## src/rtl/idma_pow2_seq_pkg.sv

```systemverilog
// idma_pow2_seq_pkg: shared types, default widths and helpers for the pow2 burst sequencer
package idma_pow2_seq_pkg;
  localparam int unsigned OffsetWidthDef   = 2;
  localparam int unsigned PageAddrWidthDef = 3;
  localparam int unsigned AddrWidthDef     = 32;
  localparam int unsigned LenWidthDef      = 32;
  typedef logic [AddrWidthDef-1:0]   addr_t;
  typedef logic [LenWidthDef-1:0]    len_t;
  typedef logic [PageAddrWidthDef:0] burst_len_t;
  typedef enum logic {IDLE, BURST} state_e;
  // Largest power of two not exceeding v; zero maps to zero.
  function automatic logic [31:0] flp2(input logic [31:0] v);
    logic [31:0] r;
    r = '0;
    for (int i = 0; i < 32; i++) if (v[i]) r = 32'(1) << i;
    return r;
  endfunction
endpackage

```

## src/rtl/idma_legalizer_pow2_splitter.sv

```systemverilog
// idma_legalizer_pow2_splitter: largest power-of-two step that reaches no further than
// the next word boundary (unaligned) or a full page (aligned) and stays within the length
module idma_legalizer_pow2_splitter import idma_pow2_seq_pkg::*; #(
  parameter int unsigned OffsetWidth   = OffsetWidthDef,
  parameter int unsigned PageAddrWidth = PageAddrWidthDef
) (
  input  logic [OffsetWidth-1:0]   addr_i,
  input  logic [PageAddrWidth:0]   length_i,
  input  logic                     length_larger_i,
  output logic [PageAddrWidth:0]   bytes_o
);
  localparam int unsigned BW = PageAddrWidth + 1;
  logic [BW-1:0] w_word_left, w_lim, w_len;
  assign w_word_left = (BW'(1) << OffsetWidth) - BW'(addr_i);
  assign w_lim       = (addr_i == '0) ? (BW'(1) << PageAddrWidth) : w_word_left;
  assign w_len       = length_larger_i ? (BW'(1) << PageAddrWidth) : length_i;
  assign bytes_o     = BW'(flp2(32'(w_lim < w_len ? w_lim : w_len)));
endmodule

```

## src/rtl/idma_pow2_burst_sequencer.sv

```systemverilog
// idma_pow2_burst_sequencer: walks one 1-D request as a series of power-of-two,
// page-bounded bursts, one per valid/ready handshake
module idma_pow2_burst_sequencer import idma_pow2_seq_pkg::*; #(
  parameter int unsigned OffsetWidth   = OffsetWidthDef,
  parameter int unsigned PageAddrWidth = PageAddrWidthDef,
  parameter int unsigned AddrWidth     = AddrWidthDef,
  parameter int unsigned LenWidth      = LenWidthDef
) (
  input  logic                   clk_i,
  input  logic                   rst_i,
  input  logic                   req_valid_i,
  output logic                   req_ready_o,
  input  logic [AddrWidth-1:0]   req_addr_i,
  input  logic [LenWidth-1:0]    req_length_i,
  output logic                   burst_valid_o,
  input  logic                   burst_ready_i,
  output logic [AddrWidth-1:0]   burst_addr_o,
  output logic [PageAddrWidth:0] burst_bytes_o,
  output logic                   burst_last_o,
  output logic                   busy_o,
  output logic                   done_o
);
  localparam int unsigned BW = PageAddrWidth + 1;
  state_e               r_state;
  logic [AddrWidth-1:0] r_addr;
  logic [LenWidth-1:0]  r_rem;
  logic                 r_done;
  logic [BW-1:0]        w_split_bytes, w_page_left, w_page_cap, w_bytes;
  logic                 w_last;
  idma_legalizer_pow2_splitter #(
    .OffsetWidth  (OffsetWidth),
    .PageAddrWidth(PageAddrWidth)
  ) u_splitter (
    .addr_i         (r_addr[OffsetWidth-1:0]),
    .length_i       (r_rem[PageAddrWidth:0]),
    .length_larger_i(|r_rem[LenWidth-1:PageAddrWidth+1]),
    .bytes_o        (w_split_bytes)
  );
  assign w_page_left = (BW'(1) << PageAddrWidth) - BW'(r_addr[PageAddrWidth-1:0]);
  assign w_page_cap  = BW'(flp2(32'(w_page_left)));
  assign w_bytes     = (w_split_bytes < w_page_cap) ? w_split_bytes : w_page_cap;
  // Gated by state so the idle registers (rem == bytes == 0) never flag a last burst.
  assign w_last      = (r_state == BURST) && (r_rem == LenWidth'(w_bytes));
  assign req_ready_o   = r_state == IDLE;
  assign busy_o        = r_state == BURST;
  assign burst_valid_o = r_state == BURST;
  assign burst_addr_o  = r_addr;
  assign burst_bytes_o = w_bytes;
  assign burst_last_o  = w_last;
  assign done_o        = r_done;
  always_ff @(posedge clk_i) begin
    if (rst_i) begin
      r_state <= IDLE;
      r_addr  <= '0;
      r_rem   <= '0;
      r_done  <= 1'b0;
    end else begin
      r_done <= 1'b0;
      if (r_state == IDLE) begin
        if (req_valid_i && req_length_i == '0) begin
          r_done <= 1'b1;
        end else if (req_valid_i) begin
          r_addr  <= req_addr_i;
          r_rem   <= req_length_i;
          r_state <= BURST;
        end
      end else if (burst_ready_i) begin
        r_addr <= r_addr + AddrWidth'(w_bytes);
        r_rem  <= r_rem - LenWidth'(w_bytes);
        if (w_last) begin
          r_state <= IDLE;
          r_done  <= 1'b1;
        end
      end
    end
  end
endmodule
```

## config.mk

```make
export PLATFORM = asap7
export DESIGN_NAME = idma_pow2_burst_sequencer
export DESIGN_NICKNAME = d
export VERILOG_FILES = /design/src/rtl/idma_pow2_seq_pkg.sv /design/src/rtl/idma_legalizer_pow2_splitter.sv /design/src/rtl/idma_pow2_burst_sequencer.sv
export SDC_FILE = /design/constraint.sdc
export NUM_CORES = 1
export LEC_CHECK = 0
export BUFFER_PORTS_ARGS = -buffer_cell BUFx2_ASAP7_75t_R
export CORE_MARGIN = 1.5
export CORE_UTILIZATION = 52
export CORNER = WC
export CTS_BUF_LIST = BUFx16f_ASAP7_75t_R
export DETAILED_ROUTE_END_ITERATION = 10
export GPL_ROUTABILITY_DRIVEN = 1
export PLACE_DENSITY = 0.79
export REMOVE_ABC_BUFFERS = 1
export SYNTH_ARGS = -nofsm -noshare
export SYNTH_HDL_FRONTEND = slang
export SYNTH_SLANG_ARGS = --single-unit
```

## constraint.sdc

```tcl
# times in ps, capacitances in fF
create_clock -name clk_i -period 860 [get_ports clk_i]
set_input_delay 172 -clock clk_i [delete_from_list [all_inputs] [get_ports clk_i]]
set_output_delay 172 -clock clk_i [all_outputs]
set_load 0.5 [all_outputs]
```

==> flow_metrics.env, run 1 <==
export IMPL_crit_path_end_kind="output port"
export IMPL_cts_sinks=66
export IMPL_dp_hpwl_um=1730
export IMPL_setup_ws_ps=-8.73
export IMPL_crit_path_top_delay_cell="DFFHQNx1"
export IMPL_ios=109
export IMPL_synthDistinctLibCells=43
export IMPL_wire_per_inst_um=2.47
export IMPL_clkTransAtPathRegs_ps=16
export IMPL_p_leak_nw=1210
export IMPL_setup_viol=1
export IMPL_viasPerCell=8.27
export IMPL_cp_arrival_ps=697
export IMPL_htree_levels=3
export IMPL_start_util=0.531
export IMPL_worstPathRequired_ps=688
export IMPL_grt_overflow_total=0
export IMPL_netSwitchingPower_uw=103
export IMPL_yosys_area_top_type="DFFHQNx1"
export IMPL_async_reset_ff_frac=0
export IMPL_syn_instance_count=708
export IMPL_crit_path_cell_trace="AND4x2, AND4x2, AND5x2, BUFx6f, XNOR2x2, AO21x1, OA211x2, OA211x2, AO21x1, OA211x2, BUFx3"
export IMPL_ctsHoldBuffers=0
export IMPL_timing_rr_end="burst_addr_o[15]"
export IMPL_die_y_um=15.6
export IMPL_final_cell_mix="BUFx2, INVx1, DFFHQNx1"
export IMPL_rrSetupSlack_ps=11
export IMPL_grt_max_degree=49
export IMPL_grt_pass1_wl_um=3570
export IMPL_hold_path_class="reg2reg"
export IMPL_grt_pass1_vias=7127
export IMPL_antennaDiodeCount=0
export IMPL_netlist_area_um2=83.0
export IMPL_path_buf_inv=2
export IMPL_hold_viol_final=0
export IMPL_cap_viol_max_count=0
export IMPL_via_count=7866
export IMPL_antenna_left=0
export IMPL_layout_commonest_cell="BUFx2"
export IMPL_cts_buffer_depth=2
export IMPL_status="finished with violations"
export IMPL_drc=0
export IMPL_rows=46
export IMPL_p_int_uw=216
export IMPL_die_x_um=15.6
export IMPL_syn_avg_cell_area_um2=0.117
export IMPL_gr_usage_all_layers=0.112
export IMPL_coreArea_um2=156
export IMPL_path_delay_family="compound AO/OA/AOI/OAI gates"
export IMPL_yosys_warnings=1
export IMPL_worst_path_max_fanout=5
export IMPL_violations="negative setup slack"
export IMPL_rsz0062_at_grt="yes"
export IMPL_finalCritPeriodShare=1.01
export IMPL_ys_flop_type="DFFHQNx1"
export IMPL_drive_gt1_frac=0.423
export IMPL_power_density_nw_per_um2=3190
export IMPL_insertion_delay_ps=67
export IMPL_reg2reg_depth=16
export IMPL_drt_iter0_markers=201
export IMPL_cts_tree="built"
export IMPL_peakVddDrop_mv=1.23
export IMPL_max_freq_mhz=1150
export IMPL_p_seq_frac=0.281
export IMPL_pwr_share_comb=0.371
export IMPL_max_slew_worst_pin_slew_ps=230
export IMPL_cts_buffers=9
export IMPL_area_growth_pct=20.9
export IMPL_relSlewSlack=0.281
export IMPL_hold_path_depth=1
export IMPL_layout_nets=924
export IMPL_drt_total_wl_um=2350
export IMPL_synth_top_area_frac=0.232
export IMPL_post_dp_cell_area_um2=93.6
export IMPL_fin_crit_ps=869
export IMPL_p_total_uw=320
export IMPL_finalInstanceArea_um2=100
export IMPL_r2r_start="r_rem[23]"
export IMPL_io_buffers=108
export IMPL_drt_first_pass_iters=4
export IMPL_fin_worst_skew_ps=5.83
export IMPL_switching_share=0.323
export IMPL_path_class="reg2out"
export IMPL_ys_seq_area_frac=0.232
export IMPL_dieArea_um2=244
export IMPL_clockPowerShare=0.348
export IMPL_slew_violations=0
export IMPL_ys_ff_latch=66
export IMPL_slowest_delay_ps=78
export IMPL_cp_start_kind="register"
export IMPL_crit_path_frequent_cell="OA211x2"
export IMPL_yosys_top_cells_area="DFFHQNx1, AO21x1, BUFx2, OR3x1, INVx1"
export IMPL_min_from="burst_addr_o[6]"
export IMPL_whs_endpoint="burst_addr_o[6]"
export IMPL_cts_root_buf="BUFx16f"
export IMPL_place_congestion=0.587
Yosys cell counts, drive strengths merged (15+ instances only):
cell type / count
AND2: 39
AND3: 39
AND4: 28
AND5: 15
AO21: 54
AO22: 24
AOI21: 20
AOI211: 16
BUF: 67
DFFHQN: 66
INV: 82
NAND2: 24
NOR2: 15
OA21: 33
OA211: 28
OR3: 44
OR4: 28
per-layer routing:
| layer | part of all wire | up-vias | global-route usage | wire length (µm) |
|---|---|---|---|---|
| M7 | 0 | - | 0 | 0 |
| M6 | 0 | 0 | 0 | 0 |
| M5 | 0.049 | 0 | 0.0400 | 115 |
| M4 | 0.13 | 109 | 0.0306 | 305 |
| M3 | 0.50 | 704 | 0.231 | 1170 |
| M2 | 0.32 | 4154 | 0.241 | 754 |
| M1 | - | 2899 | - | - |
power groups by stage:
| stage | clock, mW | sequential, mW | combinational [mW] |
|---|---|---|---|
| floorplan | 0 | 0.0933 | 0.0773 |
| global placement | 0 | 0.0912 | 0.109 |
| detailed placement | 0 | 0.0914 | 0.110 |
| CTS | 0.111 | 0.0898 | 0.113 |
| global route | 0.114 | 0.0904 | 0.123 |
| finish | 0.111 | 0.0900 | 0.119 |
sequential cells by signal, indices dropped and copies added (netlist names):
signal         count
burst_valid_o      1
done_o             1
burst_addr_o      32
r_rem             32
worst register-to-register path, stage by stage, from the launching register on:
cell	delay, ps
DFFHQNx1	78
AND4x2	68
AND4x2	62
AND5x2	70
BUFx3	34
NAND2x1	11
OA21x2	48
OA21x2	57
FAx1	51
INVx1	28
OR3x1	46
AND2x2	35
OAI21x1	19
AOI21x1	51
NAND2x1	57
OR5x1	50
AND5x1	60
how the worst max path moves through the flow:
stage                       endpoint     startpoint  cells after the start  slack (ps)
floorplan           burst_addr_o[15]  burst_valid_o                      5        -495
detailed placement         r_rem[12]      r_rem[21]                     16          -3
global placement           r_rem[12]      r_rem[17]                     16           5
finish                  burst_last_o      r_rem[23]                     11          -9
CTS                     burst_last_o      r_rem[29]                     11        -0.3
global route            burst_last_o      r_rem[23]                     11         -18
logic make-up (layout without fill, tap and decap cells):
group,Yosys count,in the layout,share of synthesized area
buffers and inverters,149,300,0.109
AO/OA/AOI/OAI,226,226,0.337
AND/OR/NAND/NOR,255,255,0.297
XOR/XNOR,9,9,0.0179
adder cells (fa/ha/maj),3,3,0.00650
flip-flops,66,66,0.232
per-stage QoR:
stage | TNS (ps) | worst slack (ps) | util | hold slack [ps] | std cells
2_1_floorplan | -28159 | -495 | - | 85.8 | 641
3_3_place_gp | 0 | 5.13 | 0.599 | 93.5 | 912
3_5_place_dp | -9.85 | -3.23 | 0.599 | 93.3 | 912
4_1_cts | -0.287 | -0.287 | 0.630 | 94.8 | 934
5_1_grt | -25.8 | -17.6 | 0.642 | 99.1 | 951
6_report | -8.73 | -8.73 | 0.642 | 93.6 | 951
final cells by class:
cell class / instances / area [µm²]
clock buffer: 12 / 3.85
clock inverter: 4 / 0.292
fill: 800 / 55.9
inverter: 82 / 3.62
multi-input combinational: 493 / 55.2
sequential: 66 / 19.3
tap: 92 / 2.68
timing repair buffer: 202 / 15.4
timing repair:
| item | 4_1_cts | 5_1_grt |
|---|---|---|
| pin swaps | 6 | 17 |
| hold endpoints to repair | 0 | 0 |
| setup endpoints to repair | 7 | 26 |
| cloned | 0 | 0 |
| resized for setup | 7 | 16 |
| setup buffers | 6 | 17 |
No activity file was read; power rests on OpenSTA's default activity.
==> inputs of run 2 (changes only) <==
ABC_CLOCK_PERIOD_IN_PS = 1026   (was unset)
CORE_UTILIZATION = 53   (was 52)
PLACE_DENSITY = 0.77   (was 0.79)
clock period = 1026 ps   (was 860 ps; I/O delays follow)
==> run 2 against run 1 <==
Compared with the run above:
- the run now ends clean
- sequential power fell by 14%
- final area fell by 7.0%
- die area fell by 1.5%
- first-iteration DRC count rose by 18%
- register-to-register slack improved by 45 ps
- clock power fell by 26%
- global-route usage fell by 0.16 points
==> flow_metrics.env, run 2 (synthesized netlist as in run 1, its figures left out) <==
export IMPL_finalCritPeriodShare=0.946
export IMPL_insertion_delay_ps=66
export IMPL_antenna_left=0
export IMPL_setup_viol=0
export IMPL_hold_viol_final=0
export IMPL_place_congestion=0.575
export IMPL_viasPerCell=8.50
export IMPL_worst_path_max_fanout=12
export IMPL_drt_first_pass_iters=6
export IMPL_die_x_um=15.5
export IMPL_max_slew_worst_pin_slew_ps=234
export IMPL_crit_path_end_kind="register"
export IMPL_htree_levels=3
export IMPL_crit_path_frequent_cell="AOI21x1"
export IMPL_dp_hpwl_um=1640
export IMPL_final_cells=876
export IMPL_layout_nets=851
export IMPL_grt_max_degree=59
export IMPL_cts_setup_buffers=0
export IMPL_slowest_delay_ps=98
export IMPL_status="complete, no violations"
export IMPL_layout_commonest_cell="BUFx2"
export IMPL_cap_viol_max_count=0
export IMPL_multi_input_area_um2=54.7
export IMPL_cts_buffers=9
export IMPL_grt_pass1_vias=6770
export IMPL_dieArea_um2=241
export IMPL_worstPathRequired_ps=1070
export IMPL_die_y_um=15.5
export IMPL_cts_tree="built"
export IMPL_cts_sinks=66
export IMPL_final_cell_mix="BUFx2, INVx1, DFFHQNx1"
export IMPL_cp_start_kind="register"
export IMPL_grt_pass1_wl_um=3500
export IMPL_slew_violations=0
export IMPL_grt_overflow_total=0
export IMPL_coreArea_um2=152
export IMPL_drt_total_wl_um=2250
export IMPL_dp_cells=860
export IMPL_drc=0
export IMPL_cts_root_buf="BUFx16f"
export IMPL_fin_crit_ps=971
export IMPL_antennaDiodeCount=0
export IMPL_ios=109
export IMPL_peakVddDrop_mv=1.25
export IMPL_drt_iter0_markers=237
export IMPL_rsz0062_at_grt="no"
export IMPL_max_freq_mhz=1030
export IMPL_fill_cells=829
export IMPL_fin_setup_tns_ps=0
export IMPL_rows=45
export IMPL_seq_area_um2=19.3
export IMPL_power_density_nw_per_um2=2630
export IMPL_relSlewSlack=0.269
export IMPL_crit_path_cell_trace="AND4x1, BUFx2, AND5x1, AOI21x1, OR4x1, AO21x2, NOR3x1, AND2x4, FAx1, INVx1, BUFx2, AND2x2, AOI21x1, AOI21x1, OA21x2, AND5x1, OA31x2"
export IMPL_gr_usage_all_layers=0.111
export IMPL_drive_gt1_frac=0.359
export IMPL_area_growth_pct=12.5
export IMPL_start_util=0.548
export IMPL_io_buffers=108
export IMPL_clkTransAtPathRegs_ps=15
export IMPL_cts_buffer_depth=2
export IMPL_cp_arrival_ps=1015
export IMPL_ctsHoldBuffers=0
export IMPL_fin_worst_skew_ps=5.34
export IMPL_crit_path_top_delay_cell="DFFHQNx1"
export IMPL_hold_path_class="reg2reg"
export IMPL_wire_per_inst_um=2.57
export IMPL_ctsResizeCount=0
export IMPL_path_class="reg2reg"
export IMPL_via_count=7449
export IMPL_p_leak_nw=1070
run 2: cell type report:
type / count / share of cell area
multi-input combinational: 493 / 0.586
sequential: 66 / 0.206
timing repair buffer: 129 / 0.102
inverter: 82 / 0.0387
clock buffer: 10 / 0.0344
tap: 90 / 0.0281
clock inverter: 6 / 0.00391
run 2: critical path: cells and delay by family (launching register included):
kind / cells / cell delay, ps
AO/OA/AOI/OAI: 6 / 298
adder cells (fa/ha/maj): 1 / 27
buffers and inverters: 3 / 119
flip-flops: 1 / 98
AND/OR/NAND/NOR: 7 / 404
run 2: layer usage:
metal / vias to the layer above / wire length, µm / GRT usage
M5: 0 / 95 / 0.0331
M7: - / 0 / 0
M4: 98 / 290 / 0.0309
M1: 2752 / - / -
M3: 657 / 1090 / 0.223
M6: 0 / 0 / 0
M2: 3942 / 779 / 0.248
run 2: power breakdown:
part           switching [mW]  internal (mW)  leakage (nW)
registers             0.00807         0.0690           183
logic                  0.0456         0.0399           812
clock network          0.0288         0.0533          75.3
total                  0.0824          0.162          1070
run 2: through the flow:
stage                     cell area [µm²]  setup slack (ps)   util  power [mW]  hold WS, ps
after detailed placement             89.8              65.2  0.592       0.163         92.9
after CTS                            93.3              62.6  0.616       0.245         93.7
after global placement               89.8              87.5  0.592       0.162         90.7
final                                93.3              55.2  0.616       0.246         94.6
after floorplan                      77.5              -329      -       0.143         85.8
after global routing                 93.3              25.9  0.616       0.252         96.9
run 2: final timing paths:
path / start / end / slack [ps] / cells past startpoint
max reg2reg: r_rem[20] / r_rem[12] / 55 / 17
max: r_rem[20] / r_rem[12] / 55 / 17
min: burst_addr_o[6] / burst_addr_o[6] / 95 / 1
min reg2reg: burst_addr_o[6] / burst_addr_o[6] / 95 / 1
==> inputs of run 3 (changes only) <==
SYNTH_HIERARCHICAL = 1   (was unset)
SYNTH_MINIMUM_KEEP_SIZE = 0   (was unset)
==> run 3 against run 2 <==
Compared with the run above:
- the run now ends with negative setup slack unresolved
- core utilization up 4.5 points
- clock power down 7.3%
- synthesized cell count up 3.5%
- die area up 0.76%
- register-to-register slack worse by 170 ps
==> flow_metrics.env, run 3 <==
export IMPL_yosys_top_cells_area="DFFHQNx1, AO21x1, OA21x2, AOI21x1, NAND2x1"
export IMPL_ios=109
export IMPL_clkTransAtPathRegs_ps=15
export IMPL_synth_comb_area_leader="simple AND/OR/NAND/NOR gates"
export IMPL_fin_crit_ps=1138
export IMPL_multi_input_area_um2=57.2
export IMPL_p_total_uw=254
export IMPL_yosys_warnings=33
export IMPL_rrSetupSlack_ps=-112
export IMPL_area_growth_pct=22.7
export IMPL_grt_overflow_total=0
export IMPL_r2r_start="r_rem[25]"
export IMPL_finalCritPeriodShare=1.11
export IMPL_synth_top_area_frac=0.230
export IMPL_drt_iter0_markers=258
export IMPL_start_util=0.539
export IMPL_fill_cells=796
export IMPL_wire_per_inst_um=2.31
export IMPL_synth_most_common_cell="INVx1"
export IMPL_ys_flop_type="DFFHQNx1"
export IMPL_viasPerCell=7.88
export IMPL_crit_path_end_kind="register"
export IMPL_gr_usage_all_layers=0.112
export IMPL_path_class="reg2reg"
export IMPL_synth_common_cells="INVx1, DFFHQNx1, AO21x1"
export IMPL_drt_first_pass_iters=4
export IMPL_worst_path_max_fanout=5
export IMPL_min_from="burst_addr_o[31]"
export IMPL_pre_cts_slack_ps=-111
export IMPL_rsz0062_at_grt="yes"
export IMPL_insertion_delay_ps=66
export IMPL_synthDistinctLibCells=47
export IMPL_cp_start_kind="register"
export IMPL_slew_violations=0
export IMPL_ys_ff_latch=66
export IMPL_htree_levels=3
export IMPL_power_density_nw_per_um2=2470
export IMPL_p_leak_nw=1290
export IMPL_crit_path_top_delay_cell="OR5x1"
export IMPL_grt_pass1_vias=7406
export IMPL_finalInstanceArea_um2=103
export IMPL_die_x_um=15.6
export IMPL_layout_commonest_cell="BUFx2"
export IMPL_ys_seq_area_frac=0.230
export IMPL_yosys_area_top_type="DFFHQNx1"
export IMPL_wl_m4_um=275
export IMPL_drt_total_wl_um=2300
export IMPL_max_freq_mhz=878
export IMPL_netlist_area_um2=83.8
export IMPL_cp_arrival_ps=1174
export IMPL_final_cells=998
export IMPL_die_y_um=15.6
export IMPL_synth_compound_area_frac=0.306
export IMPL_cp_startpoint="r_rem[25]"
export IMPL_layout_nets=971
export IMPL_whs_ps=99.5
export IMPL_final_core_utilization=0.661
export IMPL_async_reset_ff_frac=0
export IMPL_cts_buffer_depth=2
export IMPL_m3_length_um=1170
export IMPL_antennaDiodeCount=0
export IMPL_cts_buffers=9
export IMPL_violations="negative setup slack"
export IMPL_final_cell_mix="BUFx2, INVx1, AO21x1, DFFHQNx1"
export IMPL_cap_viol_max_count=0
export IMPL_via_count=7869
export IMPL_max_slew_worst_pin_slew_ps=241
export IMPL_setup_ws_ps=-112
export IMPL_peakVddDrop_mv=1.21
export IMPL_place_congestion=0.610
export IMPL_hold_path_class="reg2reg"
export IMPL_worstPathRequired_ps=1062
export IMPL_coreArea_um2=156
export IMPL_relSlewSlack=0.248
export IMPL_synth_simple_area_share=0.331
export IMPL_synth_fa_ha_area_frac=0.00644
export IMPL_slowest_delay_ps=97
export IMPL_cts_sinks=66
export IMPL_drive_gt1_frac=0.419
export IMPL_dieArea_um2=243
export IMPL_status="finished with violations"
export IMPL_cts_tree="built"
export IMPL_dp_cells=961
export IMPL_syn_instance_count=733
export IMPL_grt_max_degree=64
export IMPL_antenna_left=0
export IMPL_fin_worst_skew_ps=5.65
export IMPL_io_buffers=108
export IMPL_fin_setup_tns_ps=-4013
export IMPL_seq_area_um2=19.3
export IMPL_hold_viol_final=0
export IMPL_grt_pass1_wl_um=3590
export IMPL_syn_avg_cell_area_um2=0.114
export IMPL_drc=0
export IMPL_post_dp_cell_area_um2=96.3
export IMPL_dp_hpwl_um=1670
export IMPL_cts_root_buf="BUFx16f"
export IMPL_wl_m2_um=770
export IMPL_setup_viol=53
export IMPL_rows=46
export IMPL_synthXorXnorAreaFrac=0.0268
export IMPL_crit_path_cell_trace="AND3x1, AND3x2, AND4x1, AND5x1, INVx2, OR4x1, AOI22x1, OA211x2, OA211x2, INVx1, OA211x2, OA21x2, NOR2x1, AO21x1, NAND2x1, FAx1, INVx1, AO21x1, OA21x2, OR3x1, OR5x1, OR5x1, AO21x1, AOI21x1"
## run 3: final cells by class
class | count | area share
multi-input cells | 528 | 0.556
flip-flops and latches | 66 | 0.187
repair buffers | 215 | 0.162
inverters | 81 | 0.0362
clock buffers | 9 | 0.0281
well taps | 92 | 0.0261
clock inverters | 7 | 0.00369
## run 3: critical path: cells and delay by family (launching register included)
kind            cells  cell delay, ps
compound gates     10             368
fa+ha+maj           1              46
buf+inv             3              61
flops               1              79
simple gates       10             550
## run 3: routing by layer
| layer | track usage | vias to the layer above | share of wire |
|---|---|---|---|
| M1 | - | 2985 | - |
| M4 | 0.0338 | 85 | 0.12 |
| M5 | 0.0288 | 0 | 0.037 |
| M2 | 0.237 | 4158 | 0.33 |
| M6 | 0 | 0 | 0 |
| M3 | 0.238 | 641 | 0.51 |
| M7 | 0 | - | 0 |
## run 3: timing repair
item	4_1_cts	5_1_grt
endpoints found under the hold margin	0	0
setup buffers	13	11
setup endpoints to repair	54	55
gates resized for setup	30	13
hold buffers	0	0
pin swaps	44	32
## run 3: power by group
group          total, mW  internal (mW)  switching [mW]
Sequential        0.0747         0.0684         0.00609
Combinational      0.103         0.0516          0.0506
Clock             0.0762         0.0481          0.0280
## run 3: kinds of logic after synthesis
group | Yosys count
flops | 66
simple gates | 285
compound gates | 226
fa+ha+maj | 3
buf+inv | 139
xor+xnor | 14
## run 3: path summary, 6_finish.rpt
check | depth (start not counted) | to
max | 24 | burst_addr_o[22]
min | 2 | burst_addr_o[31]
max reg2reg | 24 | burst_addr_o[22]
min reg2reg | 2 | burst_addr_o[31]
